This run uses the ASAP7 PDK with modified .lib files. The gates' delay, capacitance and power values were changed, so the results differ from those of the original ASAP7. The other PDK files (.lef, .gds, wire RC) are unchanged.

`src/rtl/wb_arbiter.sv`:
```
// -----------------------------------------------------------------------------
// wb_arbiter
//
// Round-robin arbiter that lets N_MASTERS Wishbone masters share one slave
// port. The FSM has two states. In IDLE it picks the next requester, searching
// upward from the master after the last owner. In GRANT it routes that owner's
// request to the slave combinationally and routes the slave's response back to
// the owner. Every release passes through one IDLE cycle before the next grant.
//
// Optional feature (compile-time macro):
//   WB_ARB_TIMEOUT_EN - adds a stall counter. After TIMEOUT_CYCLES strobed
//                       cycles with no slave response, the arbiter sends the
//                       owner a one-cycle error pulse and holds s_stb_o low
//                       for that cycle. When the macro is undefined there is
//                       no counter, and a stalled owner keeps the grant.
//
// Parameters:
//   N_MASTERS       number of masters (2..8)
//   TIMEOUT_CYCLES  stall limit in strobed cycles (1..65535), timeout build only
//
// Ports:
//   clk                  clock, rising edge
//   rstn_i               asynchronous active-low reset
//   m_cyc_i/m_stb_i      per-master cycle / strobe
//   m_we_i/m_lock_i      per-master write enable / bus lock
//   m_adr_i/m_dat_i      per-master address / write data (32 bits each, packed)
//   m_sel_i              per-master byte selects (4 bits each, packed)
//   m_gnt_o              one-hot grant (owner bit, GRANT state only)
//   m_ack_o/m_err_o      per-master acknowledge / error
//   m_dat_o              read data, broadcast to all masters
//   s_cyc_o..s_sel_o     slave-side request (mirror of the owner, 0 in IDLE)
//   s_dat_i/s_ack_i/s_err_i  slave response
//   owner_o              index of the current / most recent owner
//   busy_o               high while in GRANT
// -----------------------------------------------------------------------------
module wb_arbiter #(
  parameter int N_MASTERS      = 3,
  parameter int TIMEOUT_CYCLES = 255
) (
  input  logic                         clk,
  input  logic                         rstn_i,
  input  logic [N_MASTERS-1:0]         m_cyc_i,
  input  logic [N_MASTERS-1:0]         m_stb_i,
  input  logic [N_MASTERS-1:0]         m_we_i,
  input  logic [N_MASTERS-1:0]         m_lock_i,
  input  logic [32*N_MASTERS-1:0]      m_adr_i,
  input  logic [32*N_MASTERS-1:0]      m_dat_i,
  input  logic [4*N_MASTERS-1:0]       m_sel_i,
  output logic [N_MASTERS-1:0]         m_gnt_o,
  output logic [N_MASTERS-1:0]         m_ack_o,
  output logic [N_MASTERS-1:0]         m_err_o,
  output logic [31:0]                  m_dat_o,
  output logic                         s_cyc_o,
  output logic                         s_stb_o,
  output logic                         s_we_o,
  output logic [31:0]                  s_adr_o,
  output logic [31:0]                  s_dat_o,
  output logic [3:0]                   s_sel_o,
  input  logic [31:0]                  s_dat_i,
  input  logic                         s_ack_i,
  input  logic                         s_err_i,
  output logic [$clog2(N_MASTERS)-1:0] owner_o,
  output logic                         busy_o
);

  localparam int OW = $clog2(N_MASTERS);

  typedef enum logic {
    ST_IDLE  = 1'b0,
    ST_GRANT = 1'b1
  } state_t;

  state_t        r_state;
  state_t        w_state_nxt;
  logic [OW-1:0] r_owner;
  logic [OW-1:0] w_owner_nxt;
  logic [OW-1:0] r_last_owner;
  logic [OW-1:0] w_last_owner_nxt;
  logic [OW-1:0] w_winner;

  // Owner-selected copies of the master inputs
  logic          w_own_cyc;
  logic          w_own_stb;
  logic          w_own_we;
  logic          w_own_lock;
  logic [31:0]   w_own_adr;
  logic [31:0]   w_own_dat;
  logic [3:0]    w_own_sel;
  logic [N_MASTERS-1:0] w_own_oh;
  logic          w_timeout;

  // Round-robin pick. The search starts at (last+1) mod N and wraps. The inner
  // loop keeps every bit select constant, so no index is truncated.
  function automatic logic [OW-1:0] rr_pick(input logic [N_MASTERS-1:0] req,
                                            input logic [OW-1:0]        last);
    logic [OW-1:0] pick;
    logic          found;
    int            idx;
    pick  = '0;
    found = 1'b0;
    for (int k = 1; k <= N_MASTERS; k++) begin
      idx = (int'(last) + k) % N_MASTERS;
      for (int i = 0; i < N_MASTERS; i++) begin
        if (!found && (i == idx) && req[i]) begin
          pick  = OW'(i);
          found = 1'b1;
        end
      end
    end
    return pick;
  endfunction

  assign w_winner = rr_pick(m_cyc_i, r_last_owner);

  // Owner multiplexer: selects the inputs of master r_owner
  always_comb begin
    w_own_cyc  = 1'b0;
    w_own_stb  = 1'b0;
    w_own_we   = 1'b0;
    w_own_lock = 1'b0;
    w_own_adr  = 32'h0000_0000;
    w_own_dat  = 32'h0000_0000;
    w_own_sel  = 4'h0;
    w_own_oh   = '0;
    for (int i = 0; i < N_MASTERS; i++) begin
      if (r_owner == OW'(i)) begin
        w_own_cyc   = m_cyc_i[i];
        w_own_stb   = m_stb_i[i];
        w_own_we    = m_we_i[i];
        w_own_lock  = m_lock_i[i];
        w_own_adr   = m_adr_i[i*32 +: 32];
        w_own_dat   = m_dat_i[i*32 +: 32];
        w_own_sel   = m_sel_i[i*4 +: 4];
        w_own_oh[i] = 1'b1;
      end else begin
        w_own_oh[i] = 1'b0;
      end
    end
  end

`ifdef WB_ARB_TIMEOUT_EN
  logic [15:0] r_to_cnt;

  // The pulse fires in the cycle where the count has reached the limit. That
  // cycle is the (TIMEOUT_CYCLES+1)-th strobed cycle without a response.
  assign w_timeout = (r_state == ST_GRANT) && (r_to_cnt == 16'(TIMEOUT_CYCLES));

  // Stall counter: counts strobed cycles with no response. It clears on a
  // response, on release, or after it fires.
  always_ff @(posedge clk or negedge rstn_i) begin
    if (!rstn_i) begin
      r_to_cnt <= 16'd0;
    end else if ((r_state != ST_GRANT) || (w_state_nxt == ST_IDLE) ||
                 w_timeout || s_ack_i || s_err_i) begin
      r_to_cnt <= 16'd0;
    end else if (w_own_stb) begin
      r_to_cnt <= r_to_cnt + 16'd1;
    end else begin
      r_to_cnt <= r_to_cnt;
    end
  end
`else
  assign w_timeout = 1'b0;
`endif

  // FSM state, owner and last-owner registers
  always_ff @(posedge clk or negedge rstn_i) begin
    if (!rstn_i) begin
      r_state      <= ST_IDLE;
      r_owner      <= '0;
      r_last_owner <= OW'(N_MASTERS - 1);
    end else begin
      r_state      <= w_state_nxt;
      r_owner      <= w_owner_nxt;
      r_last_owner <= w_last_owner_nxt;
    end
  end

  // Next-state logic. A release always passes through IDLE, so the same
  // master can never be regranted back to back.
  always_comb begin
    w_state_nxt      = r_state;
    w_owner_nxt      = r_owner;
    w_last_owner_nxt = r_last_owner;
    case (r_state)
      ST_IDLE: begin
        if (|m_cyc_i) begin
          w_state_nxt = ST_GRANT;
          w_owner_nxt = w_winner;
        end else begin
          w_state_nxt = ST_IDLE;
        end
      end
      ST_GRANT: begin
        if (w_own_cyc || w_own_lock) begin
          w_state_nxt = ST_GRANT;
        end else begin
          w_state_nxt      = ST_IDLE;
          w_last_owner_nxt = r_owner;
        end
      end
      default: begin
        w_state_nxt = ST_IDLE;
      end
    endcase
  end

  // Output decode. The slave request and the responses pass only in GRANT.
  // In IDLE, slave responses are dropped.
  always_comb begin
    m_gnt_o = '0;
    m_ack_o = '0;
    m_err_o = '0;
    s_cyc_o = 1'b0;
    s_stb_o = 1'b0;
    s_we_o  = 1'b0;
    s_adr_o = 32'h0000_0000;
    s_dat_o = 32'h0000_0000;
    s_sel_o = 4'h0;
    busy_o  = 1'b0;
    if (r_state == ST_GRANT) begin
      busy_o  = 1'b1;
      m_gnt_o = w_own_oh;
      m_ack_o = w_own_oh & {N_MASTERS{s_ack_i & w_own_stb}};
      m_err_o = w_own_oh & {N_MASTERS{(s_err_i & w_own_stb) | w_timeout}};
      s_cyc_o = w_own_cyc;
      s_stb_o = w_own_stb & ~w_timeout;
      s_we_o  = w_own_we;
      s_adr_o = w_own_adr;
      s_dat_o = w_own_dat;
      s_sel_o = w_own_sel;
    end else begin
      busy_o  = 1'b0;
    end
  end

  assign owner_o = r_owner;
  assign m_dat_o = s_dat_i;

endmodule

```
`config.mk`:
```
export PLATFORM = asap7
export DESIGN_NAME = wb_arbiter
export DESIGN_NICKNAME = d
export VERILOG_FILES = /design/src/rtl/wb_arbiter.sv
export SDC_FILE = /design/constraint.sdc
export NUM_CORES = 1
export LEC_CHECK = 0
export BUFFER_PORTS_ARGS = -buffer_cell BUFx4_ASAP7_75t_R
export CORE_UTILIZATION = 33
export CORNER = TC
export CTS_BUF_LIST = BUFx4_ASAP7_75t_R BUFx8_ASAP7_75t_R
export DETAILED_ROUTE_END_ITERATION = 7
export GPL_TIMING_DRIVEN = 0
export HOLD_SLACK_MARGIN = 8.0
export PLACE_DENSITY = 0.81
export SETUP_SLACK_MARGIN = 20.0
export SKIP_LAST_GASP = 1
export SLEW_MARGIN = 10
export SYNTH_ARGS = -nofsm -noshare
export SYNTH_HDL_FRONTEND = slang
export SYNTH_SLANG_ARGS = --single-unit
export TC_NLDM_LIB_FILES = /design/modified/asap7sc7p5t_AO_RVT_TT_nldm_211120.lib /design/modified/asap7sc7p5t_INVBUF_RVT_TT_nldm_220122.lib /design/modified/asap7sc7p5t_OA_RVT_TT_nldm_211120.lib /design/modified/asap7sc7p5t_SIMPLE_RVT_TT_nldm_211120.lib /design/modified/asap7sc7p5t_SEQ_RVT_TT_nldm_220123.lib
```
`constraint.sdc`:
```
# times in ps, capacitances in fF
create_clock -name clk -period 130 [get_ports clk]
set_input_delay 6.5 -clock clk [delete_from_list [all_inputs] [get_ports clk]]
set_output_delay 6.5 -clock clk [all_outputs]
set_load 1 [all_outputs]
```
`asap7_excerpts/config.mk`:
```
# From asap7/config.mk (excerpt)
# A value set with ?= is a default, which the design's own settings replace.
export DONT_USE_CELLS          = *x1p*_ASAP7* *xp*_ASAP7*
export DONT_USE_CELLS          += SDF* ICG*
export IO_PLACER_H             ?= M4
export IO_PLACER_V             ?= M5
export PLACE_DENSITY ?= 0.60
export MIN_ROUTING_LAYER       ?= M2
export MIN_CLK_ROUTING_LAYER   ?= M4
export MAX_ROUTING_LAYER       ?= M7
```
`asap7_excerpts/tech.lef`:
```
# From asap7/lef/asap7_tech_1x_201209.lef (excerpt)
LAYER M2
  TYPE ROUTING ;
  DIRECTION HORIZONTAL ;
  WIDTH 0.018 ;
  PITCH 0.045 0.036 ;
END M2
LAYER M3
  TYPE ROUTING ;
  DIRECTION VERTICAL ;
  PITCH 0.036 ;
  WIDTH 0.018 ;
END M3
LAYER M4
  TYPE ROUTING ;
  DIRECTION HORIZONTAL ;
  PITCH 0.048 ;
  WIDTH 0.024 ;
END M4
LAYER M5
  TYPE ROUTING ;
  DIRECTION VERTICAL ;
  PITCH 0.048 ;
  WIDTH 0.024 ;
END M5
LAYER M6
  TYPE ROUTING ;
  DIRECTION HORIZONTAL ;
  PITCH 0.064 ;
  WIDTH 0.032 ;
END M6
LAYER M7
  TYPE ROUTING ;
  DIRECTION VERTICAL ;
  PITCH 0.064 ;
  WIDTH 0.032 ;
  TYPE ROUTING ;
  DIRECTION VERTICAL ;
END M7
# From asap7/lef/asap7sc7p5t_28_R_1x_220121a.lef (excerpt)
SITE asap7sc7p5t
  CLASS CORE ;
  SIZE 0.054 BY 0.270 ;
END asap7sc7p5t
```
`asap7_excerpts/setRC.tcl`:
```
# From asap7/setRC.tcl (excerpt)
# kohm/um and fF/um, for estimates until the routed wires are extracted.
set_layer_rc -layer M2 -resistance 4.62311E-02 -capacitance 1.84542E-01
set_layer_rc -layer M3 -resistance 3.63251E-02 -capacitance 1.53955E-01
set_layer_rc -layer M4 -resistance 2.03083E-02 -capacitance 1.89434E-01
set_layer_rc -layer M5 -resistance 1.93005E-02 -capacitance 1.71593E-01
set_layer_rc -layer M6 -resistance 1.18619E-02 -capacitance 1.76146E-01
set_layer_rc -layer M7 -resistance 1.25311E-02 -capacitance 1.47030E-01
set_wire_rc -signal -resistance 3.23151E-02 -capacitance 1.73323E-01
set_wire_rc -clock -resistance 5.13971E-02 -capacitance 1.44549E-01
```
`asap7_excerpts/modified/cells.lib`:
```
/* Modified .lib (not the original ASAP7 values) */
/* Excerpt of the modified library that the flow read. Cells: for some kinds of gate, the type with
   the most total area after synthesis (run 1). Some cells of the worst setup path after layout (run
   1) are included. Delay tables are given for some arcs of that path, cut to the rows and columns
   near its slews and loads. Where several tables fit an arc's edges, the slowest sets its delay;
   tables that set no delay on this path are left out. Further tables are examples, with their first
   few index points only. Units and nominal conditions, the same in each file, are given once. Other
   cells, attributes and tables are omitted. */
/* /design/modified/asap7sc7p5t_AO_RVT_TT_nldm_211120.lib (modified) */
library (asap7sc7p5t_AO_RVT_TT_nldm_211120) {
  delay_model : table_lookup;
  capacitive_load_unit (1,ff);
  leakage_power_unit : "1pW";
  time_unit : "1ps";
  voltage_unit : "1V";
  nom_voltage : 0.7;
  lu_table_template (delay_template_7x7_x1) {
    variable_1 : input_net_transition;
    variable_2 : total_output_net_capacitance;
  }
  power_lut_template (power_template_7x7_x1) {
    variable_1 : input_transition_time;
    variable_2 : total_output_net_capacitance;
  }
  cell (AO22x1_ASAP7_75t_R) {
    area : 0.13122;
    leakage_power () {
      value : 316.961;
    }
    pin (Y) {
      direction : output;
      function : "(A1 * A2) + (B1 * B2)";
      max_capacitance : 46.08;
      timing () {
        related_pin : "B2";
        timing_sense : positive_unate;
        timing_type : combinational;
        when : "(!A1 * A2 * B1)";
        cell_fall (delay_template_7x7_x1) {
          index_1 ("10, 20");
          index_2 ("0.72, 1.44");
          values ( \
            "23.3015, 26.3247", \
            "26.2169, 29.2418" \
          );
        }
      }
      internal_power () {
        related_pin : "B2";
        when : "(!A1 * !A2 * B1)";
        rise_power (power_template_7x7_x1) {
          index_1 ("5, 10, 20");
          index_2 ("0.72, 1.44");
          values ( \
            "0.113086, 0.117721", \
            "0.110003, 0.114164", \
            "0.104791, 0.10753" \
          );
        }
      }
    }
    pin (A1) {
      direction : input;
      capacitance : 0.362087;
      rise_capacitance : 0.362087;
      fall_capacitance : 0.361554;
    }
    pin (A2) {
      direction : input;
      capacitance : 0.396319;
      rise_capacitance : 0.392131;
      fall_capacitance : 0.396319;
    }
    pin (B1) {
      direction : input;
      capacitance : 0.385024;
      rise_capacitance : 0.385024;
      fall_capacitance : 0.379841;
    }
    pin (B2) {
      direction : input;
      capacitance : 0.410739;
      rise_capacitance : 0.410739;
      fall_capacitance : 0.410542;
    }
  }
}
/* /design/modified/asap7sc7p5t_INVBUF_RVT_TT_nldm_220122.lib (modified) */
library (asap7sc7p5t_INVBUF_RVT_TT_nldm_211120) {
  lu_table_template (delay_template_7x7_x1) {
    variable_1 : input_net_transition;
    variable_2 : total_output_net_capacitance;
  }
  power_lut_template (power_template_7x7_x1) {
    variable_1 : input_transition_time;
    variable_2 : total_output_net_capacitance;
  }
  cell (BUFx2_ASAP7_75t_R) {
    area : 0.0729;
    leakage_power () {
      value : 181.447;
    }
    pin (Y) {
      direction : output;
      function : "A";
      max_capacitance : 92.16;
      internal_power () {
        related_pin : "A";
        rise_power (power_template_7x7_x1) {
          index_1 ("5, 10");
          index_2 ("1.44, 2.88");
          values ( \
            "0.156414, 0.163894", \
            "0.153133, 0.159992" \
          );
        }
      }
    }
    pin (A) {
      direction : input;
      capacitance : 0.507565;
      rise_capacitance : 0.507565;
      fall_capacitance : 0.507518;
    }
  }
  cell (BUFx3_ASAP7_75t_R) {
    area : 0.08748;
    pin (Y) {
      direction : output;
      function : "A";
      max_capacitance : 92.16;
      timing () {
        related_pin : "A";
        timing_sense : positive_unate;
        timing_type : combinational;
        cell_fall (delay_template_7x7_x1) {
          index_1 ("5, 10, 20");
          index_2 ("1.44, 2.88, 5.76");
          values ( \
            "8.65254, 9.81068, 11.7652", \
            "9.53311, 10.6945, 12.6483", \
            "11.4517, 12.6029, 14.5459" \
          );
        }
      }
    }
    pin (A) {
      direction : input;
      capacitance : 0.59811;
      rise_capacitance : 0.59811;
      fall_capacitance : 0.598088;
    }
  }
  cell (BUFx4_ASAP7_75t_R) {
    area : 0.10206;
    pin (Y) {
      direction : output;
      function : "A";
      max_capacitance : 184.32;
      timing () {
        related_pin : "A";
        timing_sense : positive_unate;
        timing_type : combinational;
        cell_fall (delay_template_7x7_x1) {
          index_1 ("5, 10");
          index_2 ("2.88, 5.76");
          values ( \
            "13.6418, 15.538", \
            "14.5049, 16.39" \
          );
        }
      }
    }
    pin (A) {
      direction : input;
      capacitance : 0.511813;
      rise_capacitance : 0.511813;
      fall_capacitance : 0.511664;
    }
  }
  cell (INVx1_ASAP7_75t_R) {
    area : 0.04374;
    leakage_power () {
      value : 130.967;
    }
    pin (Y) {
      direction : output;
      function : "!A";
      max_capacitance : 46.08;
      timing () {
        related_pin : "A";
        timing_sense : negative_unate;
        timing_type : combinational;
        cell_rise (delay_template_7x7_x1) {
          index_1 ("5, 10");
          index_2 ("0.72, 1.44");
          values ( \
            "5.24943, 7.47935", \
            "6.61151, 8.82808" \
          );
        }
      }
    }
    pin (A) {
      direction : input;
      capacitance : 0.483544;
      rise_capacitance : 0.483544;
      fall_capacitance : 0.483325;
    }
  }
}
/* /design/modified/asap7sc7p5t_OA_RVT_TT_nldm_211120.lib (modified) */
library (asap7sc7p5t_OA_RVT_TT_nldm_211120) {
  lu_table_template (delay_template_7x7_x1) {
    variable_1 : input_net_transition;
    variable_2 : total_output_net_capacitance;
  }
  cell (OA21x2_ASAP7_75t_R) {
    area : 0.10206;
    leakage_power () {
      value : 234.725;
    }
    pin (Y) {
      direction : output;
      function : "(A1 * B) + (A2 * B)";
      max_capacitance : 92.16;
      timing () {
        related_pin : "A1";
        timing_sense : positive_unate;
        timing_type : combinational;
        cell_rise (delay_template_7x7_x1) {
          index_1 ("5, 10");
          index_2 ("1.44, 2.88, 5.76");
          values ( \
            "17.0383, 20.0173, 25.1878", \
            "18.2668, 21.2438, 26.4079" \
          );
        }
      }
    }
    pin (A1) {
      direction : input;
      capacitance : 0.532497;
      rise_capacitance : 0.525259;
      fall_capacitance : 0.532497;
    }
    pin (A2) {
      direction : input;
      capacitance : 0.561495;
      rise_capacitance : 0.560567;
      fall_capacitance : 0.561495;
    }
    pin (B) {
      direction : input;
      capacitance : 0.549748;
      rise_capacitance : 0.549748;
      fall_capacitance : 0.542507;
    }
  }
}
/* /design/modified/asap7sc7p5t_SIMPLE_RVT_TT_nldm_211120.lib (modified) */
library (asap7sc7p5t_SIMPLE_RVT_TT_nldm_211120) {
  lu_table_template (delay_template_7x7_x1) {
    variable_1 : input_net_transition;
    variable_2 : total_output_net_capacitance;
  }
  power_lut_template (power_template_7x7_x1) {
    variable_1 : input_transition_time;
    variable_2 : total_output_net_capacitance;
  }
  cell (AND2x2_ASAP7_75t_R) {
    area : 0.08748;
    leakage_power () {
      value : 366.976;
    }
    pin (Y) {
      direction : output;
      function : "(A * B)";
      max_capacitance : 92.16;
      timing () {
        related_pin : "B";
        timing_sense : positive_unate;
        timing_type : combinational;
        cell_fall (delay_template_7x7_x1) {
          index_1 ("5, 10, 20");
          index_2 ("1.44, 2.88");
          values ( \
            "15.9664, 18.5658", \
            "17.3862, 20", \
            "20.4729, 23.0697" \
          );
        }
      }
      internal_power () {
        related_pin : "B";
        rise_power (power_template_7x7_x1) {
          index_1 ("5, 10");
          index_2 ("1.44, 2.88, 5.76");
          values ( \
            "0.145331, 0.15191, 0.158647", \
            "0.142523, 0.149031, 0.155922" \
          );
        }
      }
    }
    pin (A) {
      direction : input;
      capacitance : 0.401161;
      rise_capacitance : 0.401161;
      fall_capacitance : 0.390185;
    }
    pin (B) {
      direction : input;
      capacitance : 0.436847;
      rise_capacitance : 0.436601;
      fall_capacitance : 0.436847;
    }
  }
  cell (NAND2x1_ASAP7_75t_R) {
    area : 0.08748;
    leakage_power () {
      value : 215.316;
    }
    pin (Y) {
      direction : output;
      function : "(!A) + (!B)";
      max_capacitance : 46.08;
      timing () {
        related_pin : "A";
        timing_sense : negative_unate;
        timing_type : combinational;
        cell_rise (delay_template_7x7_x1) {
          index_1 ("5, 10");
          index_2 ("0.72, 1.44, 2.88");
          values ( \
            "7.78283, 10.006, 14.3421", \
            "9.06937, 11.3655, 15.6871" \
          );
        }
      }
    }
    pin (A) {
      direction : input;
      capacitance : 0.802048;
      rise_capacitance : 0.802048;
      fall_capacitance : 0.772717;
    }
    pin (B) {
      direction : input;
      capacitance : 0.802168;
      rise_capacitance : 0.800963;
      fall_capacitance : 0.802168;
    }
  }
  cell (NOR2x1_ASAP7_75t_R) {
    area : 0.08748;
    leakage_power () {
      value : 185.462;
    }
    pin (Y) {
      direction : output;
      function : "(!A * !B)";
      max_capacitance : 46.08;
      timing () {
        related_pin : "A";
        timing_sense : negative_unate;
        timing_type : combinational;
        cell_rise (delay_template_7x7_x1) {
          index_1 ("5, 10");
          index_2 ("0.72, 1.44, 2.88");
          values ( \
            "6.55228, 8.53302, 12.4351", \
            "7.6138, 9.61018, 13.5326" \
          );
        }
      }
    }
    pin (A) {
      direction : input;
      capacitance : 0.821115;
      rise_capacitance : 0.790269;
      fall_capacitance : 0.821115;
    }
    pin (B) {
      direction : input;
      capacitance : 0.834088;
      rise_capacitance : 0.834088;
      fall_capacitance : 0.832062;
    }
  }
  cell (OR3x1_ASAP7_75t_R) {
    area : 0.08748;
    leakage_power () {
      value : 145.216;
    }
    pin (Y) {
      direction : output;
      function : "(A) + (B) + (C)";
      max_capacitance : 46.08;
      timing () {
        related_pin : "A";
        timing_sense : positive_unate;
        timing_type : combinational;
        cell_rise (delay_template_7x7_x1) {
          index_1 ("5, 10");
          index_2 ("0.72, 1.44, 2.88");
          values ( \
            "8.91415, 10.9645, 14.8611", \
            "10.0369, 12.0834, 15.9861" \
          );
        }
      }
    }
    pin (A) {
      direction : input;
      capacitance : 0.579679;
      rise_capacitance : 0.579679;
      fall_capacitance : 0.577624;
    }
    pin (B) {
      direction : input;
      capacitance : 0.542001;
      rise_capacitance : 0.530908;
      fall_capacitance : 0.542001;
    }
    pin (C) {
      direction : input;
      capacitance : 0.542281;
      rise_capacitance : 0.530154;
      fall_capacitance : 0.542281;
    }
  }
  cell (TIEHIx1_ASAP7_75t_R) {
    area : 0.04374;
    leakage_power () {
      value : 1.94657;
    }
    pin (H) {
      direction : output;
      function : "1";
    }
  }
}
/* /design/modified/asap7sc7p5t_SEQ_RVT_TT_nldm_220123.lib (modified) */
library (asap7sc7p5t_SEQ_RVT_TT_nldm_220123) {
  lu_table_template (delay_template_7x7) {
    variable_1 : input_net_transition;
    variable_2 : total_output_net_capacitance;
  }
  cell (DFFASRHQNx1_ASAP7_75t_R) {
    area : 0.37908;
    leakage_power () {
      value : 447.26;
    }
    pin (QN) {
      direction : output;
      function : "IQN";
      max_capacitance : 46.08;
      timing () {
        related_pin : "CLK";
        timing_sense : non_unate;
        timing_type : rising_edge;
        cell_fall (delay_template_7x7) {
          index_1 ("5, 10");
          index_2 ("0.72, 1.44");
          values ( \
            "27.7276, 30.8105", \
            "28.6347, 31.7247" \
          );
        }
      }
    }
    pin (CLK) {
      direction : input;
      capacitance : 0.374948;
      rise_capacitance : 0.374948;
      fall_capacitance : 0.373488;
    }
    pin (D) {
      direction : input;
      capacitance : 0.45496;
      rise_capacitance : 0.45496;
      fall_capacitance : 0.452592;
    }
    pin (RESETN) {
      direction : input;
      capacitance : 0.59923;
      rise_capacitance : 0.59923;
      fall_capacitance : 0.597232;
    }
    pin (SETN) {
      direction : input;
      capacitance : 0.874355;
      rise_capacitance : 0.872564;
      fall_capacitance : 0.874355;
    }
    ff (IQN,IQNN) {
      clear : "!SETN";
      clocked_on : "CLK";
      next_state : "!D";
      preset : "!RESETN";
    }
  }
}
```
# results with the modified .lib
== Word level (Yosys, flattened, before mapping) ==
Cells that the tools add are included.

* Register bits after elaboration: 5
* Logic and storage cells: 109

* Reductions and logical operators: 33
* Multiplexer cells: 53
* Equality and inequality tests: 8
* Add/sub/neg operators: 3
* Div/mod/pow operators: 3
* Bitwise operators: 6

{| class="wikitable"
|+ Operator list
! cell !! count
|-
| $mux 32 || 8
|-
| $eq 2x32->1 const A || 3
|-
| $eq 3x32->1 const A || 3
|-
| $logic_not 32->1 || 3
|-
| $mod 32x3->32 const B || 3
|-
| $mux 1 || 30
|-
| $logic_and 1x1->1 || 17
|-
| $mux 4 || 4
|-
| $mux 2 || 7
|-
| $mux 3 || 3
|-
| $logic_not 1->1 || 8
|-
| $add 2x2->3 const B || 2
|-
| $and 3x3->3 || 2
|-
| $reduce_and 2->1 || 2
|-
| $add 2x1->3 const B || 1
|-
| $reduce_or 3->1 || 1
|-
| $and 1x1->1 || 2
|-
| $eq 2x1->1 const B || 1
|-
| $eq 2x2->1 const B || 1
|-
| $logic_not 2->1 || 1
|-
| $not 1->1 || 2
|-
| $pmux 1 s2 || 1
|-
| $logic_or 1x1->1 || 1
|}

== Longest topological paths before layout ==
Gate-level depths: netlist (run 1).

* Depth after elaboration: 37
* Mapped depth: 6
* Mapped depth without buffers: 5

== Worst setup path after synthesis (run 1) ==
Ideal clock, no wire load.

* Path type: reg-to-reg
* Start: register r_owner[0], in the netlist owner_o[0]
* End: register r_last_owner[1]
* Library setup time: 10.7 ps
* Path buffers: 0
* Data required time: 119.3 ps
* Arrival time: 133.9 ps
* Slack: -14.6 ps
* Stages on the path, launching flop included: 6
* Cell sequence: DFFASRHQNx1 > AND2x4 > AO21x1 > AO221x1 > OA21x2 > AOI21x1

* Word-level cells in the longest chain between the ends: 7

{| class="wikitable"
|+ RTL lines
! what !! RTL line !! source
|-
| start, declared || 75 || <nowiki>logic [OW-1:0] r_owner;</nowiki>
|-
| start signal, assigned || 174 || <nowiki>r_owner <= w_owner_nxt;</nowiki>
|-
| $logic_not 2->1 || 126 || <nowiki>if (r_owner == OW'(i)) begin</nowiki>
|-
| $mux 1 (3 in a row) || 126 ||
|-
| $logic_or 1x1->1 (*) || 195 || <nowiki>if (w_own_cyc || w_own_lock) begin</nowiki>
|-
| $not 1->1 (no source line) (*) || -- ||
|-
| $reduce_and 2->1 (no source line) (*) || -- ||
|-
| end signal, assigned || 171 || <nowiki>r_last_owner <= OW'(N_MASTERS - 1);</nowiki>
|-
| end signal, assigned || 175 || <nowiki>r_last_owner <= w_last_owner_nxt;</nowiki>
|-
| end, declared || 77 || <nowiki>logic [OW-1:0] r_last_owner;</nowiki>
|}

Every way passes the cells marked *; elsewhere a longest branch is shown, timed or not.
A chain may end at the register's enable or synchronous reset.

== Worst setup path in the final report (run 1) ==
* Start: register r_owner[0], in the netlist owner_o[0]
* End: output s_dat_o[10]

* Word-level cells in the longest chain between the ends: 5

{| class="wikitable"
|+ RTL lines
! what !! RTL line !! source
|-
| $logic_not 2->1 || 126 ||
|-
| $mux 32 (2 in a row) || 126 ||
|-
| $mux 32 (*) || 126 ||
|-
| $mux 32 (*) || 221 || <nowiki>if (r_state == ST_GRANT) begin</nowiki>
|-
| end, declared || 57 || <nowiki>output logic [31:0] s_dat_o,</nowiki>
|}

Marks and branches as above.

== The excerpt's cells in the synthesized netlist (run 1) ==
{| class="wikitable"
|+ Instances and area
! cell !! count !! total area (µm²)
|-
| AND2x2 || 142 || 12.422
|-
| AO22x1 || 69 || 9.054
|-
| BUFx2 || 74 || 5.395
|-
| DFFASRHQNx1 || 5 || 1.895
|-
| OA21x2 || 3 || 0.306
|-
| INVx1 || 4 || 0.175
|-
| OR3x1 || 2 || 0.175
|-
| BUFx3 || 1 || 0.087
|-
| NAND2x1 || 1 || 0.087
|-
| NOR2x1 || 1 || 0.087
|-
| TIEHIx1 || 1 || 0.044
|-
| other types (11) || 96 || 8.908
|-
| all cells || 399 || 38.637
|}

== Worst setup path after layout (run 1), arc by arc ==
With extracted wires. A load is pins plus wire; the timer also models wire resistance, so a delay can differ from the table's value at that load.

* Path type: reg-to-output
* Launch clock arrival: 22.8 ps

{| class="wikitable"
|+ Arcs
! cell !! timing arc !! edge in and out !! wire delay to the input (ps) !! slew at the input (ps) !! fanout !! load capacitance (fF) !! cell delay (ps) !! arrival at the output (ps)
|-
| DFFASRHQNx1 || CLK->QN || rise->fall || 0.0 || 6.2 || 1 || 0.66 || 27.7 || 50.5
|-
| BUFx3 || A->Y || fall->fall || 0.1 || 10.7 || 4 || 4.74 || 11.9 || 62.5
|-
| BUFx6f || A->Y || fall->fall || 0.4 || 8.6 || 5 || 8.29 || 10.6 || 73.5
|-
| BUFx6f || A->Y || fall->fall || 0.8 || 8.3 || 10 || 5.75 || 9.7 || 84.0
|-
| AND2x2 || A->Y || fall->fall || 0.9 || 6.7 || 1 || 0.63 || 15.8 || 100.7
|-
| AO21x1 || B->Y || fall->fall || 0.0 || 6.1 || 1 || 0.95 || 20.3 || 121.0
|-
| AO22x1 || B2->Y || fall->fall || 0.1 || 10.5 || 1 || 0.54 || 22.7 || 143.8
|-
| AND2x2 || B->Y || fall->fall || 0.0 || 9.1 || 1 || 0.60 || 15.6 || 159.4
|-
| BUFx4 || A->Y || fall->fall || 0.0 || 6.0 || 1 || 1.18 || 12.7 || 172.1
|}

* Arrival time: 172.3 ps
* Data required time: 123.5 ps
* Slack: -48.8 ps

# results with the modified .lib
==> impl_metrics.xml, run 1 <==
<?xml version="1.0" encoding="UTF-8"?>
<metrics>
  <group name="outcome">
    <metric name="run_status" unit="">complete, but fails checks</metric>
    <metric name="failed_checks" unit="">setup timing</metric>
  </group>
  <group name="clock_network">
    <metric name="clk_pin_slew" unit="ps">6</metric>
    <metric name="cts_inserted_buffers" unit="">3</metric>
    <metric name="cts.root.buffer_cell" unit="">BUFx4_ASAP7_75t_R</metric>
    <metric name="clockBufferDepth" unit="">2</metric>
    <metric name="htreeDepth" unit="">1</metric>
    <metric name="tritoncts" unit="">done</metric>
    <metric name="sinks_on_the_clock_net" unit="">5</metric>
    <metric name="clk-insertion-delay-late" unit="ps">23</metric>
  </group>
  <group name="die">
    <metric name="die_w" unit="um">12.8</metric>
    <metric name="design.portCount" unit="">367</metric>
    <metric name="dieHeight" unit="um">12.8</metric>
    <metric name="rows" unit="">39</metric>
    <metric name="start_util" unit="%">34.1</metric>
    <metric name="floorplan.core_area" unit="sq um">113</metric>
    <metric name="die-area" unit="sq um">164</metric>
  </group>
  <group name="timing">
    <metric name="fmax" unit="MHz">5590</metric>
    <metric name="max_clock_skew" unit="ps">0.709</metric>
    <metric name="final-max-slew-violation-count" unit="">0</metric>
    <metric name="post-route-period-util" unit="%">138</metric>
    <metric name="unrepaired_setup_endpoints_after_global_routing" unit="">true</metric>
    <metric name="timing.max_slew.rel_slack" unit="%">89.7</metric>
    <metric name="setup_viol" unit="">83</metric>
    <metric name="tightest_slew" unit="ps">32.9</metric>
    <metric name="holdWs" unit="ps">15.0</metric>
    <metric name="fin_crit" unit="ps">179</metric>
    <metric name="finalWorstSetupSlack" unit="ps">-48.8</metric>
    <metric name="report.final.hold_viol_count" unit="">0</metric>
  </group>
  <group name="grt">
    <metric name="grt_start_max_net_pins" unit="">11</metric>
    <metric name="number_of_global_route_vias_before_repair" unit="">5342</metric>
    <metric name="grt_overflow" unit="">0</metric>
    <metric name="gr_usage_total" unit="%">13.0</metric>
    <metric name="first_pass_grt_wire_length" unit="um">2740</metric>
  </group>
  <group name="critical_path">
    <metric name="timing.critical_path.arrival" unit="ps">172</metric>
    <metric name="timing.critical_path.cells" unit="">BUFx3, BUFx6f, BUFx6f, AND2x2, AO21x1, AO22x1, AND2x2, BUFx4</metric>
    <metric name="worst_path_bufs_invs" unit="">4</metric>
    <metric name="critical_path.endpoint_type" unit="">output port</metric>
    <metric name="critPathSlowestCell" unit="">DFFASRHQNx1_ASAP7_75t_R</metric>
    <metric name="critPathKind" unit="">flop to output port</metric>
    <metric name="timing.reg2reg.worst_path_depth" unit="">8</metric>
    <metric name="setup.reg_to_reg.worst_slack" unit="ps">-39</metric>
    <metric name="number_of_cells_on_the_critical_path" unit="">8</metric>
    <metric name="crit_fanout" unit="">10</metric>
    <metric name="crit_required" unit="ps">124</metric>
    <metric name="cpLargestDelayFamily" unit="">buffers and inverters</metric>
    <metric name="critical_path_source_type" unit="">flop</metric>
    <metric name="worst_path_largest_cell_delay" unit="ps">28</metric>
  </group>
  <group name="finish">
    <metric name="area_growth" unit="%">108</metric>
    <metric name="final_net_count" unit="">1011</metric>
    <metric name="layout-drive-gt1-share" unit="%">77.0</metric>
    <metric name="post-route-cell-area" unit="sq um">80.2</metric>
    <metric name="num_antenna_cells" unit="">0</metric>
  </group>
  <group name="route">
    <metric name="total_via_count_in_the_routed_design" unit="">5389</metric>
    <metric name="via_per_inst" unit="">6.45</metric>
    <metric name="route.antenna.remaining_nets" unit="">0</metric>
    <metric name="detailedRoute.firstPassIterationCount" unit="">2</metric>
    <metric name="wirelength" unit="um">1860</metric>
    <metric name="detailedRoute.firstIterationViolations" unit="">74</metric>
    <metric name="route.detailed.drc" unit="">0</metric>
    <metric name="drt-wirelength-per-cell" unit="um">2.22</metric>
  </group>
  <group name="logic_synthesis">
    <metric name="yosys_synthesis_warning_count" unit="">1</metric>
    <metric name="ys_ff_latch" unit="">5</metric>
    <metric name="synthCells" unit="">399</metric>
    <metric name="synth-seq-area-share" unit="%">4.91</metric>
    <metric name="syn_area_per_cell" unit="sq um">0.0968</metric>
    <metric name="syn-cell-area" unit="sq um">38.6</metric>
    <metric name="synth.lib_cells_used.distinct" unit="">22</metric>
  </group>
  <group name="place">
    <metric name="gp_congestion" unit="">0.572</metric>
    <metric name="detailedPlacementHpwl" unit="um">1610</metric>
    <metric name="place_area" unit="sq um">75.7</metric>
    <metric name="io_buffer_count" unit="">334</metric>
  </group>
  <group name="pwr">
    <metric name="power.density" unit="nW/um^2">36600</metric>
    <metric name="vdd.ir_drop.worst" unit="V">0.0149</metric>
    <metric name="leakagePower" unit="nW">139</metric>
  </group>
  <group name="min_path">
    <metric name="timing.hold.worst.class" unit="">input port to asynchronous set/reset pin</metric>
  </group>
  <group name="run">
    <metric name="cap_viol_max_count" unit="">0</metric>
  </group>
</metrics>
## cells in the mapped netlist (all sizes together)
cell | instances | area, sq um
OA21 | 3 | 0.306
AO32 | 1 | 0.117
AND2 | 144 | 12.7
DFFASRHQN | 5 | 1.90
OR3 | 2 | 0.175
BUF | 75 | 5.48
NAND2 | 1 | 0.0875
OAI21 | 1 | 0.117
TIEHI | 1 | 0.0437
AO221 | 1 | 0.146
AO22 | 71 | 9.35
AOI21 | 3 | 0.350
AO21 | 74 | 6.47
AND3 | 9 | 0.787
INV | 5 | 0.248
NOR2 | 1 | 0.0875
OA22 | 1 | 0.146
OA211 | 1 | 0.117
## sequential cells by signal, indices dropped and copies added (netlist names)
name and count:
r_state 1, owner_o 2, r_last_owner 2
## final cells by class
type	instances	area [sq um]
well taps	78	2.27
fillers	645	32.9
clock buffers	3	0.306
plain buffers	75	6.90
multi-input cells	313	32.4
inverters	5	0.292
flip-flops and latches	5	1.90
tie cells	5	0.219
repair buffers	351	35.9
clock inverters	1	0.0437
## cells in the final DEF (no fill, tap or decap), drive strengths merged
cell | synthesis | routed
BUF | 75 | 429
NAND2 | 1 | 1
INV | 5 | 6
TIEHI | 1 | 5
AOI21 | 3 | 3
NOR2 | 1 | 1
DFFASRHQN | 5 | 5
OR3 | 2 | 2
OA211 | 1 | 1
OA21 | 3 | 3
OA22 | 1 | 1
AND2 | 144 | 144
AND3 | 9 | 9
AO221 | 1 | 1
AO21 | 74 | 74
OAI21 | 1 | 1
AO32 | 1 | 1
AO22 | 71 | 71
## metrics by stage
stage	setup slack [ps]	power, mW	setup TNS, ps	utilization, %	cells
after detailed placement	-32.8	2.64	-2313	66.9	815
final	-48.8	2.93	-3639	70.9	836
after global placement	-32.1	2.62	-2221	66.9	815
after CTS	-46.4	2.86	-3468	69.4	834
after global routing	-52.8	3.06	-4031	70.9	836
after floorplan	-13.2	1.65	-580	-	403
## per-layer routing
metal  track usage (%)  routed length (um)  vias up
M7                   0                   0        -
M6                   0                   0        0
M5                6.90                 196        0
M4                8.21                 303      215
M3                23.8                 773      553
M2                25.2                 584     2549
M1                   -                   -     2072
## repair_timing
item                                    4_1_cts  5_1_grt
gates resized for setup                      48       29
gates cloned                                  1        0
setup buffers                                10        2
hold buffers                                  4        0
endpoints found under the setup margin       86       85
pin swaps                                    51       35
hold endpoints to repair                      5        0
## power by group
group / leakage (nW) / total [mW] / switching [mW] / internal, mW
Clock: 0.542 / 0.0577 / 0.0191 / 0.0387
Sequential: 1.36 / 0.0920 / 0.0187 / 0.0733
Combinational: 137 / 2.78 / 0.992 / 1.79
Total: 139 / 2.93 / 1.03 / 1.90
## worst paths after layout
| path | end | startpoint |
|---|---|---|
| hold reg to reg | r_last_owner[0]$_DFFE_PN0P_ | r_last_owner[0]$_DFFE_PN0P_ |
| hold / removal | r_last_owner[1]$_DFFE_PN1P_ | rstn_i |
| min in group clk | owner_o[0]$_DFFE_PN0P_ | m_cyc_i[1] |
| setup / recovery | s_dat_o[10] | owner_o[0]$_DFFE_PN0P_ |
| max in group asynchronous | r_last_owner[1]$_DFFE_PN1P_ | rstn_i |
| setup reg to reg | r_last_owner[1]$_DFFE_PN1P_ | owner_o[0]$_DFFE_PN0P_ |
## worst reg2reg max path, delay by kind of cell (launching register included)
family,cells,stage delay [ps]
AO/OA/AOI/OAI,4,88
buffers and inverters,3,29
flip-flops,1,28
AND/OR/NAND/NOR,1,13
## cells by family after synthesis
kind of cell	synth area share (%)
other	0.113
buffers and inverters	14.8
DFF	4.91
AOI/OAI and AO/OA	44.3
and+or+nand+nor	35.8
No activity file was read; power rests on OpenSTA's default activity.
==> run 2: changes to the inputs <==
--- a/config.mk
+++ b/config.mk
@@ -6,6 +6,7 @@
 export NUM_CORES = 1
 export LEC_CHECK = 0
 export BUFFER_PORTS_ARGS = -buffer_cell BUFx4_ASAP7_75t_R
+export CORE_ASPECT_RATIO = 0.7
 export CORE_UTILIZATION = 33
 export CORNER = TC
 export CTS_BUF_LIST = BUFx4_ASAP7_75t_R BUFx8_ASAP7_75t_R
# results with the modified .lib
==> run 2 against run 1 <==
Effect of this change: the flow still finishes with violations (setup timing); clock power is 3.6% lower; global-route usage up 0.55 points; critical path depth unchanged; routed wire length rose by 6.7%; final cell count fell by 0.60%; sequential power shrank 2.5%; non-clock buffer count increased by 7; setup slack better by 2.3 ps; total power is 12% higher; count of clock-buffer cells in the layout is the same; flip-flop and latch count unchanged; combinational power rose by 13%.
==> impl_metrics.xml, run 2 (synthesis gave the netlist of run 1 again) <==
<?xml version="1.0" encoding="UTF-8"?>
<metrics>
  <group name="critical_path">
    <metric name="timing.reg2reg.worst_path_depth" unit="">7</metric>
    <metric name="critical_path_source_type" unit="">flop</metric>
    <metric name="timing.critical_path.arrival" unit="ps">170</metric>
    <metric name="timing.rr.start" unit="">owner_o[0]$_DFFE_PN0P_</metric>
    <metric name="timing.critical_path.cells" unit="">BUFx6f, INVx3, BUFx4f, BUFx4f, AO21x1, AO22x1, AND2x2, BUFx4</metric>
    <metric name="worst_path_largest_cell_delay" unit="ps">29</metric>
    <metric name="setup.reg_to_reg.worst_slack" unit="ps">-34</metric>
    <metric name="rr_endpoint" unit="">r_last_owner[1]$_DFFE_PN1P_</metric>
    <metric name="critPathSlowestCell" unit="">DFFASRHQNx1_ASAP7_75t_R</metric>
    <metric name="critPathKind" unit="">flop to output port</metric>
    <metric name="crit_required" unit="ps">124</metric>
    <metric name="crit_fanout" unit="">10</metric>
    <metric name="critical_path.endpoint_type" unit="">output port</metric>
    <metric name="cp_common_cell" unit="">BUFx4f_ASAP7_75t_R</metric>
  </group>
  <group name="timing">
    <metric name="finalWorstSetupSlack" unit="ps">-46.5</metric>
    <metric name="post-route-period-util" unit="%">136</metric>
    <metric name="fmax" unit="MHz">5670</metric>
    <metric name="final-max-slew-violation-count" unit="">0</metric>
    <metric name="holdWs" unit="ps">15.1</metric>
    <metric name="tightest_slew" unit="ps">31.2</metric>
    <metric name="max_clock_skew" unit="ps">0.573</metric>
    <metric name="report.final.hold_viol_count" unit="">0</metric>
    <metric name="timing.max_slew.rel_slack" unit="%">90.3</metric>
    <metric name="setup_viol" unit="">81</metric>
    <metric name="fin_crit" unit="ps">176</metric>
    <metric name="unrepaired_setup_endpoints_after_global_routing" unit="">true</metric>
  </group>
  <group name="die">
    <metric name="floorplan.core_area" unit="sq um">115</metric>
    <metric name="start_util" unit="%">33.6</metric>
    <metric name="die-area" unit="sq um">165</metric>
    <metric name="design.portCount" unit="">367</metric>
    <metric name="rows" unit="">33</metric>
    <metric name="dieHeight" unit="um">11.1</metric>
    <metric name="die_w" unit="um">14.9</metric>
  </group>
  <group name="clock_network">
    <metric name="sinks_on_the_clock_net" unit="">5</metric>
    <metric name="htreeDepth" unit="">1</metric>
    <metric name="clk_pin_slew" unit="ps">6</metric>
    <metric name="tritoncts" unit="">done</metric>
    <metric name="clockBufferDepth" unit="">2</metric>
    <metric name="clk-insertion-delay-late" unit="ps">22</metric>
    <metric name="cts_inserted_buffers" unit="">3</metric>
    <metric name="cts.root.buffer_cell" unit="">BUFx4_ASAP7_75t_R</metric>
  </group>
  <group name="finish">
    <metric name="layout.filler_cells" unit="">625</metric>
    <metric name="area_growth" unit="%">119</metric>
    <metric name="multi_input_area" unit="sq um">34.4</metric>
    <metric name="commonest_cells_after_routing_fill_and_taps_aside" unit="">302 x BUFx4_ASAP7_75t_R, 86 x AND2x2_ASAP7_75t_R, 74 x AO21x1_ASAP7_75t_R</metric>
    <metric name="sequential_area" unit="sq um">1.90</metric>
    <metric name="post-route-cell-area" unit="sq um">84.7</metric>
    <metric name="final_net_count" unit="">1018</metric>
    <metric name="num_antenna_cells" unit="">0</metric>
    <metric name="layout_commonest_cell" unit="">BUFx4_ASAP7_75t_R</metric>
    <metric name="layout-drive-gt1-share" unit="%">78.4</metric>
  </group>
  <group name="route">
    <metric name="detailedRoute.firstIterationViolations" unit="">83</metric>
    <metric name="via_per_inst" unit="">6.62</metric>
    <metric name="drt-wirelength-per-cell" unit="um">2.39</metric>
    <metric name="route.antenna.remaining_nets" unit="">0</metric>
    <metric name="detailedRoute.firstPassIterationCount" unit="">2</metric>
    <metric name="route.detailed.drc" unit="">0</metric>
    <metric name="total_via_count_in_the_routed_design" unit="">5502</metric>
    <metric name="wirelength" unit="um">1980</metric>
  </group>
  <group name="grt">
    <metric name="grt_start_max_net_pins" unit="">11</metric>
    <metric name="first_pass_grt_wire_length" unit="um">2860</metric>
    <metric name="grt_overflow" unit="">0</metric>
    <metric name="number_of_global_route_vias_before_repair" unit="">5523</metric>
    <metric name="gr_usage_total" unit="%">13.5</metric>
  </group>
  <group name="run">
    <metric name="cap_viol_max_count" unit="">0</metric>
  </group>
  <group name="place">
    <metric name="gp_congestion" unit="">0.601</metric>
    <metric name="io_buffer_count" unit="">334</metric>
    <metric name="place_area" unit="sq um">75.3</metric>
    <metric name="detailedPlacementHpwl" unit="um">1660</metric>
  </group>
  <group name="pwr">
    <metric name="power.density" unit="nW/um^2">38800</metric>
    <metric name="leakagePower" unit="nW">155</metric>
    <metric name="vdd.ir_drop.worst" unit="V">0.00851</metric>
    <metric name="power" unit="mW">3.28</metric>
  </group>
  <group name="min_path">
    <metric name="timing.hold.worst.class" unit="">input port to asynchronous set/reset pin</metric>
  </group>
  <group name="outcome">
    <metric name="failed_checks" unit="">setup timing</metric>
    <metric name="run_status" unit="">complete, but fails checks</metric>
  </group>
</metrics>
-- run 2: cell count changes in the layout (fill, tap and decap cells not counted), moves of 5 or more --
cell / delta
AO22x1_ASAP7_75t_R: -9
AND2x4_ASAP7_75t_R: +32
BUFx3_ASAP7_75t_R: +5
BUFx12f_ASAP7_75t_R: +8
AO22x2_ASAP7_75t_R: +9
AND2x2_ASAP7_75t_R: -32
BUFx6f_ASAP7_75t_R: +12
BUFx4f_ASAP7_75t_R: +15
BUFx2_ASAP7_75t_R: -6
BUFx4_ASAP7_75t_R: -27
-- run 2: worst max path at each step --
stage / end / from / cells past startpoint / slack (ps)
after detailed placement: s_dat_o[12] / owner_o[0]$_DFFE_PN0P_ / 7 / -35
after floorplan: r_last_owner[1]$_DFFE_PN1P_ / owner_o[0]$_DFFE_PN0P_ / 5 / -13
after CTS: s_dat_o[28] / owner_o[0]$_DFFE_PN0P_ / 8 / -46
after global routing: s_adr_o[8] / owner_o[0]$_DFFE_PN0P_ / 8 / -51
after global placement: s_dat_o[12] / owner_o[0]$_DFFE_PN0P_ / 7 / -34
final: s_dat_o[28] / owner_o[0]$_DFFE_PN0P_ / 8 / -46
-- run 2: report_power, final --
group	switching [mW]	internal (mW)	leakage (nW)	total (mW)
clock	0.0170	0.0386	0.542	0.0556
sequential	0.0165	0.0733	1.36	0.0897
combinational	1.12	2.02	153	3.14
total	1.15	2.14	155	3.28
-- run 2: layout make-up --
type / count / share of cell area, %
multi-input cells: 313 / 40.6
plain buffers: 75 / 9.14
tie cells: 5 / 0.258
clock inverters: 1 / 0.0516
well taps: 66 / 2.27
clock buffers: 3 / 0.361
inverters: 5 / 0.361
repair buffers: 358 / 44.8
flip-flops and latches: 5 / 2.24
-- run 2: layer usage --
layer	wire length (um)	global-route usage (%)	up-vias
M7	0	0	-
M3	804	23.7	561
M4	292	7.07	234
M1	-	-	2086
M2	661	28.4	2621
M6	0	0	0
M5	224	7.71	0
-- run 2: critical path, delay by kind of cell, from the launching register on --
family | cells | cell delay [ps]
buffers and inverters | 5 | 55
flip-flops | 1 | 29
AND/OR/NAND/NOR | 1 | 16
AO/OA/AOI/OAI | 2 | 42
-- run 2: per-stage QoR --
| stage | util (%) | setup slack, ps | instances | TNS [ps] |
|---|---|---|---|---|
| floorplan | - | -13.2 | 403 | -580 |
| global placement | 65.5 | -34.0 | 803 | -2297 |
| detailed placement | 65.5 | -35.1 | 803 | -2378 |
| CTS | 69.3 | -46.0 | 824 | -3473 |
| global route | 73.7 | -50.5 | 831 | -3761 |
| finish | 73.7 | -46.5 | 831 | -3468 |
-- run 2: what timing repair did --
item,in CTS,in global routing
setup buffers,10,3
endpoints found under the hold margin,5,0
pin swaps,78,78
hold buffers,4,0
setup endpoints to repair,86,86
resized for setup,73,116
cloned,3,4
==> run 3: changes to the inputs <==
--- a/config.mk
+++ b/config.mk
@@ -6,14 +6,13 @@
 export NUM_CORES = 1
 export LEC_CHECK = 0
 export BUFFER_PORTS_ARGS = -buffer_cell BUFx4_ASAP7_75t_R
-export CORE_ASPECT_RATIO = 0.7
-export CORE_UTILIZATION = 33
+export CORE_AREA = 1 1 11.7 11.9
 export CORNER = TC
-export CTS_BUF_LIST = BUFx4_ASAP7_75t_R BUFx8_ASAP7_75t_R
 export DETAILED_ROUTE_END_ITERATION = 7
+export DIE_AREA = 0 0 12.7 12.9
 export GPL_TIMING_DRIVEN = 0
 export HOLD_SLACK_MARGIN = 8.0
-export PLACE_DENSITY = 0.81
+export PLACE_DENSITY = 0.8
 export SETUP_SLACK_MARGIN = 20.0
 export SKIP_LAST_GASP = 1
 export SLEW_MARGIN = 10
==> constraint.sdc (replaced) <==
# times in ps, capacitances in fF
create_clock -name clk -period 220 [get_ports clk]
set_input_delay 11 -clock clk [delete_from_list [all_inputs] [get_ports clk]]
set_output_delay 11 -clock clk [all_outputs]
set_load 1 [all_outputs]
# results with the modified .lib
==> run 3 against run 2 <==
Effect of this change: the flow now finishes without violations; utilization decreased by 7.7 points; sequential share of layout area rose by 0.26 points; first-iteration DRC count fell by 28%; register-to-register slack improved by 98 ps; final cell count decreased by 0.84%; total power down 52%; clock power down 40%; worst hold slack lost 3.1 ps; flip-flop and latch count unchanged; combinational power fell by 53%; critical path depth decreased by 1; largest cell class unchanged.
==> impl_metrics.xml, run 3 (synthesis gave the netlist of run 1 again) <==
<?xml version="1.0" encoding="UTF-8"?>
<metrics>
  <group name="outcome">
    <metric name="run_status" unit="">complete, no violations</metric>
  </group>
  <group name="place">
    <metric name="gp_congestion" unit="">0.587</metric>
    <metric name="io_buffer_count" unit="">334</metric>
    <metric name="detailedPlacementHpwl" unit="um">1630</metric>
    <metric name="place_area" unit="sq um">75.2</metric>
    <metric name="place_worst_setup_slack" unit="ps">52.2</metric>
    <metric name="placed_cells_incl_taps" unit="">817</metric>
  </group>
  <group name="timing">
    <metric name="fmax" unit="MHz">5220</metric>
    <metric name="final-max-slew-violation-count" unit="">0</metric>
    <metric name="post-route-period-util" unit="%">87.1</metric>
    <metric name="fin_crit" unit="ps">192</metric>
    <metric name="finalWorstSetupSlack" unit="ps">28.3</metric>
    <metric name="setup_viol" unit="">0</metric>
    <metric name="tns" unit="ps">0</metric>
    <metric name="tightest_slew" unit="ps">33.0</metric>
    <metric name="max_clock_skew" unit="ps">0.492</metric>
    <metric name="holdWs" unit="ps">12.0</metric>
    <metric name="timing.max_slew.rel_slack" unit="%">89.7</metric>
    <metric name="unrepaired_setup_endpoints_after_global_routing" unit="">false</metric>
    <metric name="report.final.hold_viol_count" unit="">0</metric>
  </group>
  <group name="critical_path">
    <metric name="timing.critical_path.cells" unit="">BUFx3, BUFx2, AND2x2, AO21x1, AO22x1, AND2x2, BUFx4</metric>
    <metric name="cp_common_cell" unit="">AND2x2_ASAP7_75t_R</metric>
    <metric name="cpLargestDelayFamily" unit="">compound AO/OA/AOI/OAI gates</metric>
    <metric name="setup.reg_to_reg.worst_slack" unit="ps">65</metric>
    <metric name="worst_path_bufs_invs" unit="">3</metric>
    <metric name="critical_path_source_type" unit="">flop</metric>
    <metric name="worst_path_largest_cell_delay" unit="ps">35</metric>
    <metric name="critical_path.endpoint_type" unit="">output port</metric>
    <metric name="critPathSlowestCell" unit="">DFFASRHQNx1_ASAP7_75t_R</metric>
    <metric name="timing.critical_path.arrival" unit="ps">181</metric>
    <metric name="critPathKind" unit="">flop to output port</metric>
    <metric name="crit_required" unit="ps">209</metric>
    <metric name="crit_fanout" unit="">10</metric>
  </group>
  <group name="clock_network">
    <metric name="htreeDepth" unit="">1</metric>
    <metric name="cts_inserted_buffers" unit="">3</metric>
    <metric name="post_cts_repair_setup_buffers" unit="">0</metric>
    <metric name="cts.root.buffer_cell" unit="">BUFx4_ASAP7_75t_R</metric>
    <metric name="clk_pin_slew" unit="ps">6</metric>
    <metric name="sinks_on_the_clock_net" unit="">5</metric>
    <metric name="clockBufferDepth" unit="">2</metric>
    <metric name="tritoncts" unit="">done</metric>
    <metric name="clk-insertion-delay-late" unit="ps">23</metric>
  </group>
  <group name="route">
    <metric name="route.antenna.remaining_nets" unit="">0</metric>
    <metric name="route.detailed.drc" unit="">0</metric>
    <metric name="detailedRoute.firstIterationViolations" unit="">60</metric>
    <metric name="wirelength" unit="um">1830</metric>
    <metric name="detailedRoute.firstPassIterationCount" unit="">4</metric>
    <metric name="drt-wirelength-per-cell" unit="um">2.22</metric>
    <metric name="total_via_count_in_the_routed_design" unit="">5085</metric>
    <metric name="via_per_inst" unit="">6.17</metric>
  </group>
  <group name="grt">
    <metric name="gr_usage_total" unit="%">13.1</metric>
    <metric name="first_pass_grt_wire_length" unit="um">2750</metric>
    <metric name="number_of_global_route_vias_before_repair" unit="">5248</metric>
    <metric name="grt_overflow" unit="">0</metric>
    <metric name="grt_start_max_net_pins" unit="">11</metric>
  </group>
  <group name="min_path">
    <metric name="timing.hold.worst.class" unit="">input port to asynchronous set/reset pin</metric>
  </group>
  <group name="finish">
    <metric name="num_antenna_cells" unit="">0</metric>
    <metric name="area_growth" unit="%">96.2</metric>
    <metric name="post-route-cell-area" unit="sq um">75.8</metric>
    <metric name="commonest_cells_after_routing_fill_and_taps_aside" unit="">337 x BUFx4_ASAP7_75t_R, 142 x AND2x2_ASAP7_75t_R, 77 x BUFx2_ASAP7_75t_R</metric>
    <metric name="fin_util" unit="%">66.0</metric>
    <metric name="layout_commonest_cell" unit="">BUFx4_ASAP7_75t_R</metric>
    <metric name="final_net_count" unit="">997</metric>
    <metric name="final_cells" unit="">824</metric>
    <metric name="layout-drive-gt1-share" unit="%">76.2</metric>
    <metric name="layout.filler_cells" unit="">690</metric>
  </group>
  <group name="die">
    <metric name="design.portCount" unit="">367</metric>
    <metric name="die_w" unit="um">12.7</metric>
    <metric name="start_util" unit="%">33.6</metric>
    <metric name="rows" unit="">40</metric>
    <metric name="dieHeight" unit="um">12.9</metric>
    <metric name="die-area" unit="sq um">164</metric>
    <metric name="floorplan.core_area" unit="sq um">115</metric>
  </group>
  <group name="pwr">
    <metric name="leakagePower" unit="nW">127</metric>
    <metric name="vdd.ir_drop.worst" unit="V">0.00842</metric>
    <metric name="power.density" unit="nW/um^2">20800</metric>
    <metric name="power" unit="mW">1.57</metric>
  </group>
  <group name="run">
    <metric name="cap_viol_max_count" unit="">0</metric>
  </group>
</metrics>
==> run 3: changes by cell type in the layout (fill, tap and decap cells not counted), sizes merged <==
cell and change:
BUF -21
==> run 3: cell type report <==
class	instances	area [sq um]	share of cell area [%]
Sequential cell	5	1.90	2.50
Clock buffer	3	0.306	0.404
Tap cell	80	2.33	3.08
Inverter	5	0.248	0.327
Timing Repair Buffer	337	34.3	45.3
Multi-Input combinational cell	313	31.0	40.9
Clock inverter	1	0.0437	0.0577
Tie cell	5	0.219	0.289
Buffer	75	5.48	7.23
==> run 3: where the power goes <==
part	switching [mW]	internal [mW]
clock network	0.0103	0.0228
registers	0.0158	0.0434
logic	0.542	0.940
==> run 3: worst paths after layout <==
kind	from	end	cells past startpoint
worst max-delay path	owner_o[0]$_DFFE_PN0P_	s_dat_o[27]	7
worst min-delay path	rstn_i	r_last_owner[1]$_DFFE_PN1P_	4
worst max register to register	owner_o[0]$_DFFE_PN0P_	r_last_owner[1]$_DFFE_PN1P_	5
worst min register to register	r_last_owner[1]$_DFFE_PN1P_	r_last_owner[1]$_DFFE_PN1P_	2
max in group asynchronous	rstn_i	r_last_owner[1]$_DFFE_PN1P_	4
min in group clk	m_cyc_i[1]	owner_o[0]$_DFFE_PN0P_	3
==> run 3: what timing repair did <==
action | in CTS | in global routing
hold buffers | 3 | 0
gates resized for setup | 0 | 0
endpoints found under the setup margin | 0 | 0
endpoints found under the hold margin | 5 | 0
==> run 3: metal layers <==
metal | global-route usage, % | routed length (um) | part of all wire, %
M5 | 6.46 | 173 | 9.5
M4 | 9.48 | 337 | 18
M2 | 25.2 | 574 | 31
M3 | 23.7 | 742 | 41
M6 | 0 | 0 | 0
M7 | 0 | 0 | 0
==> run 3: tightest hold or removal path, stage by stage <==
cell and delay, ps:
BUFx2_ASAP7_75t_R 7, BUFx2_ASAP7_75t_R 8, BUFx4_ASAP7_75t_R 11, BUFx2_ASAP7_75t_R 11
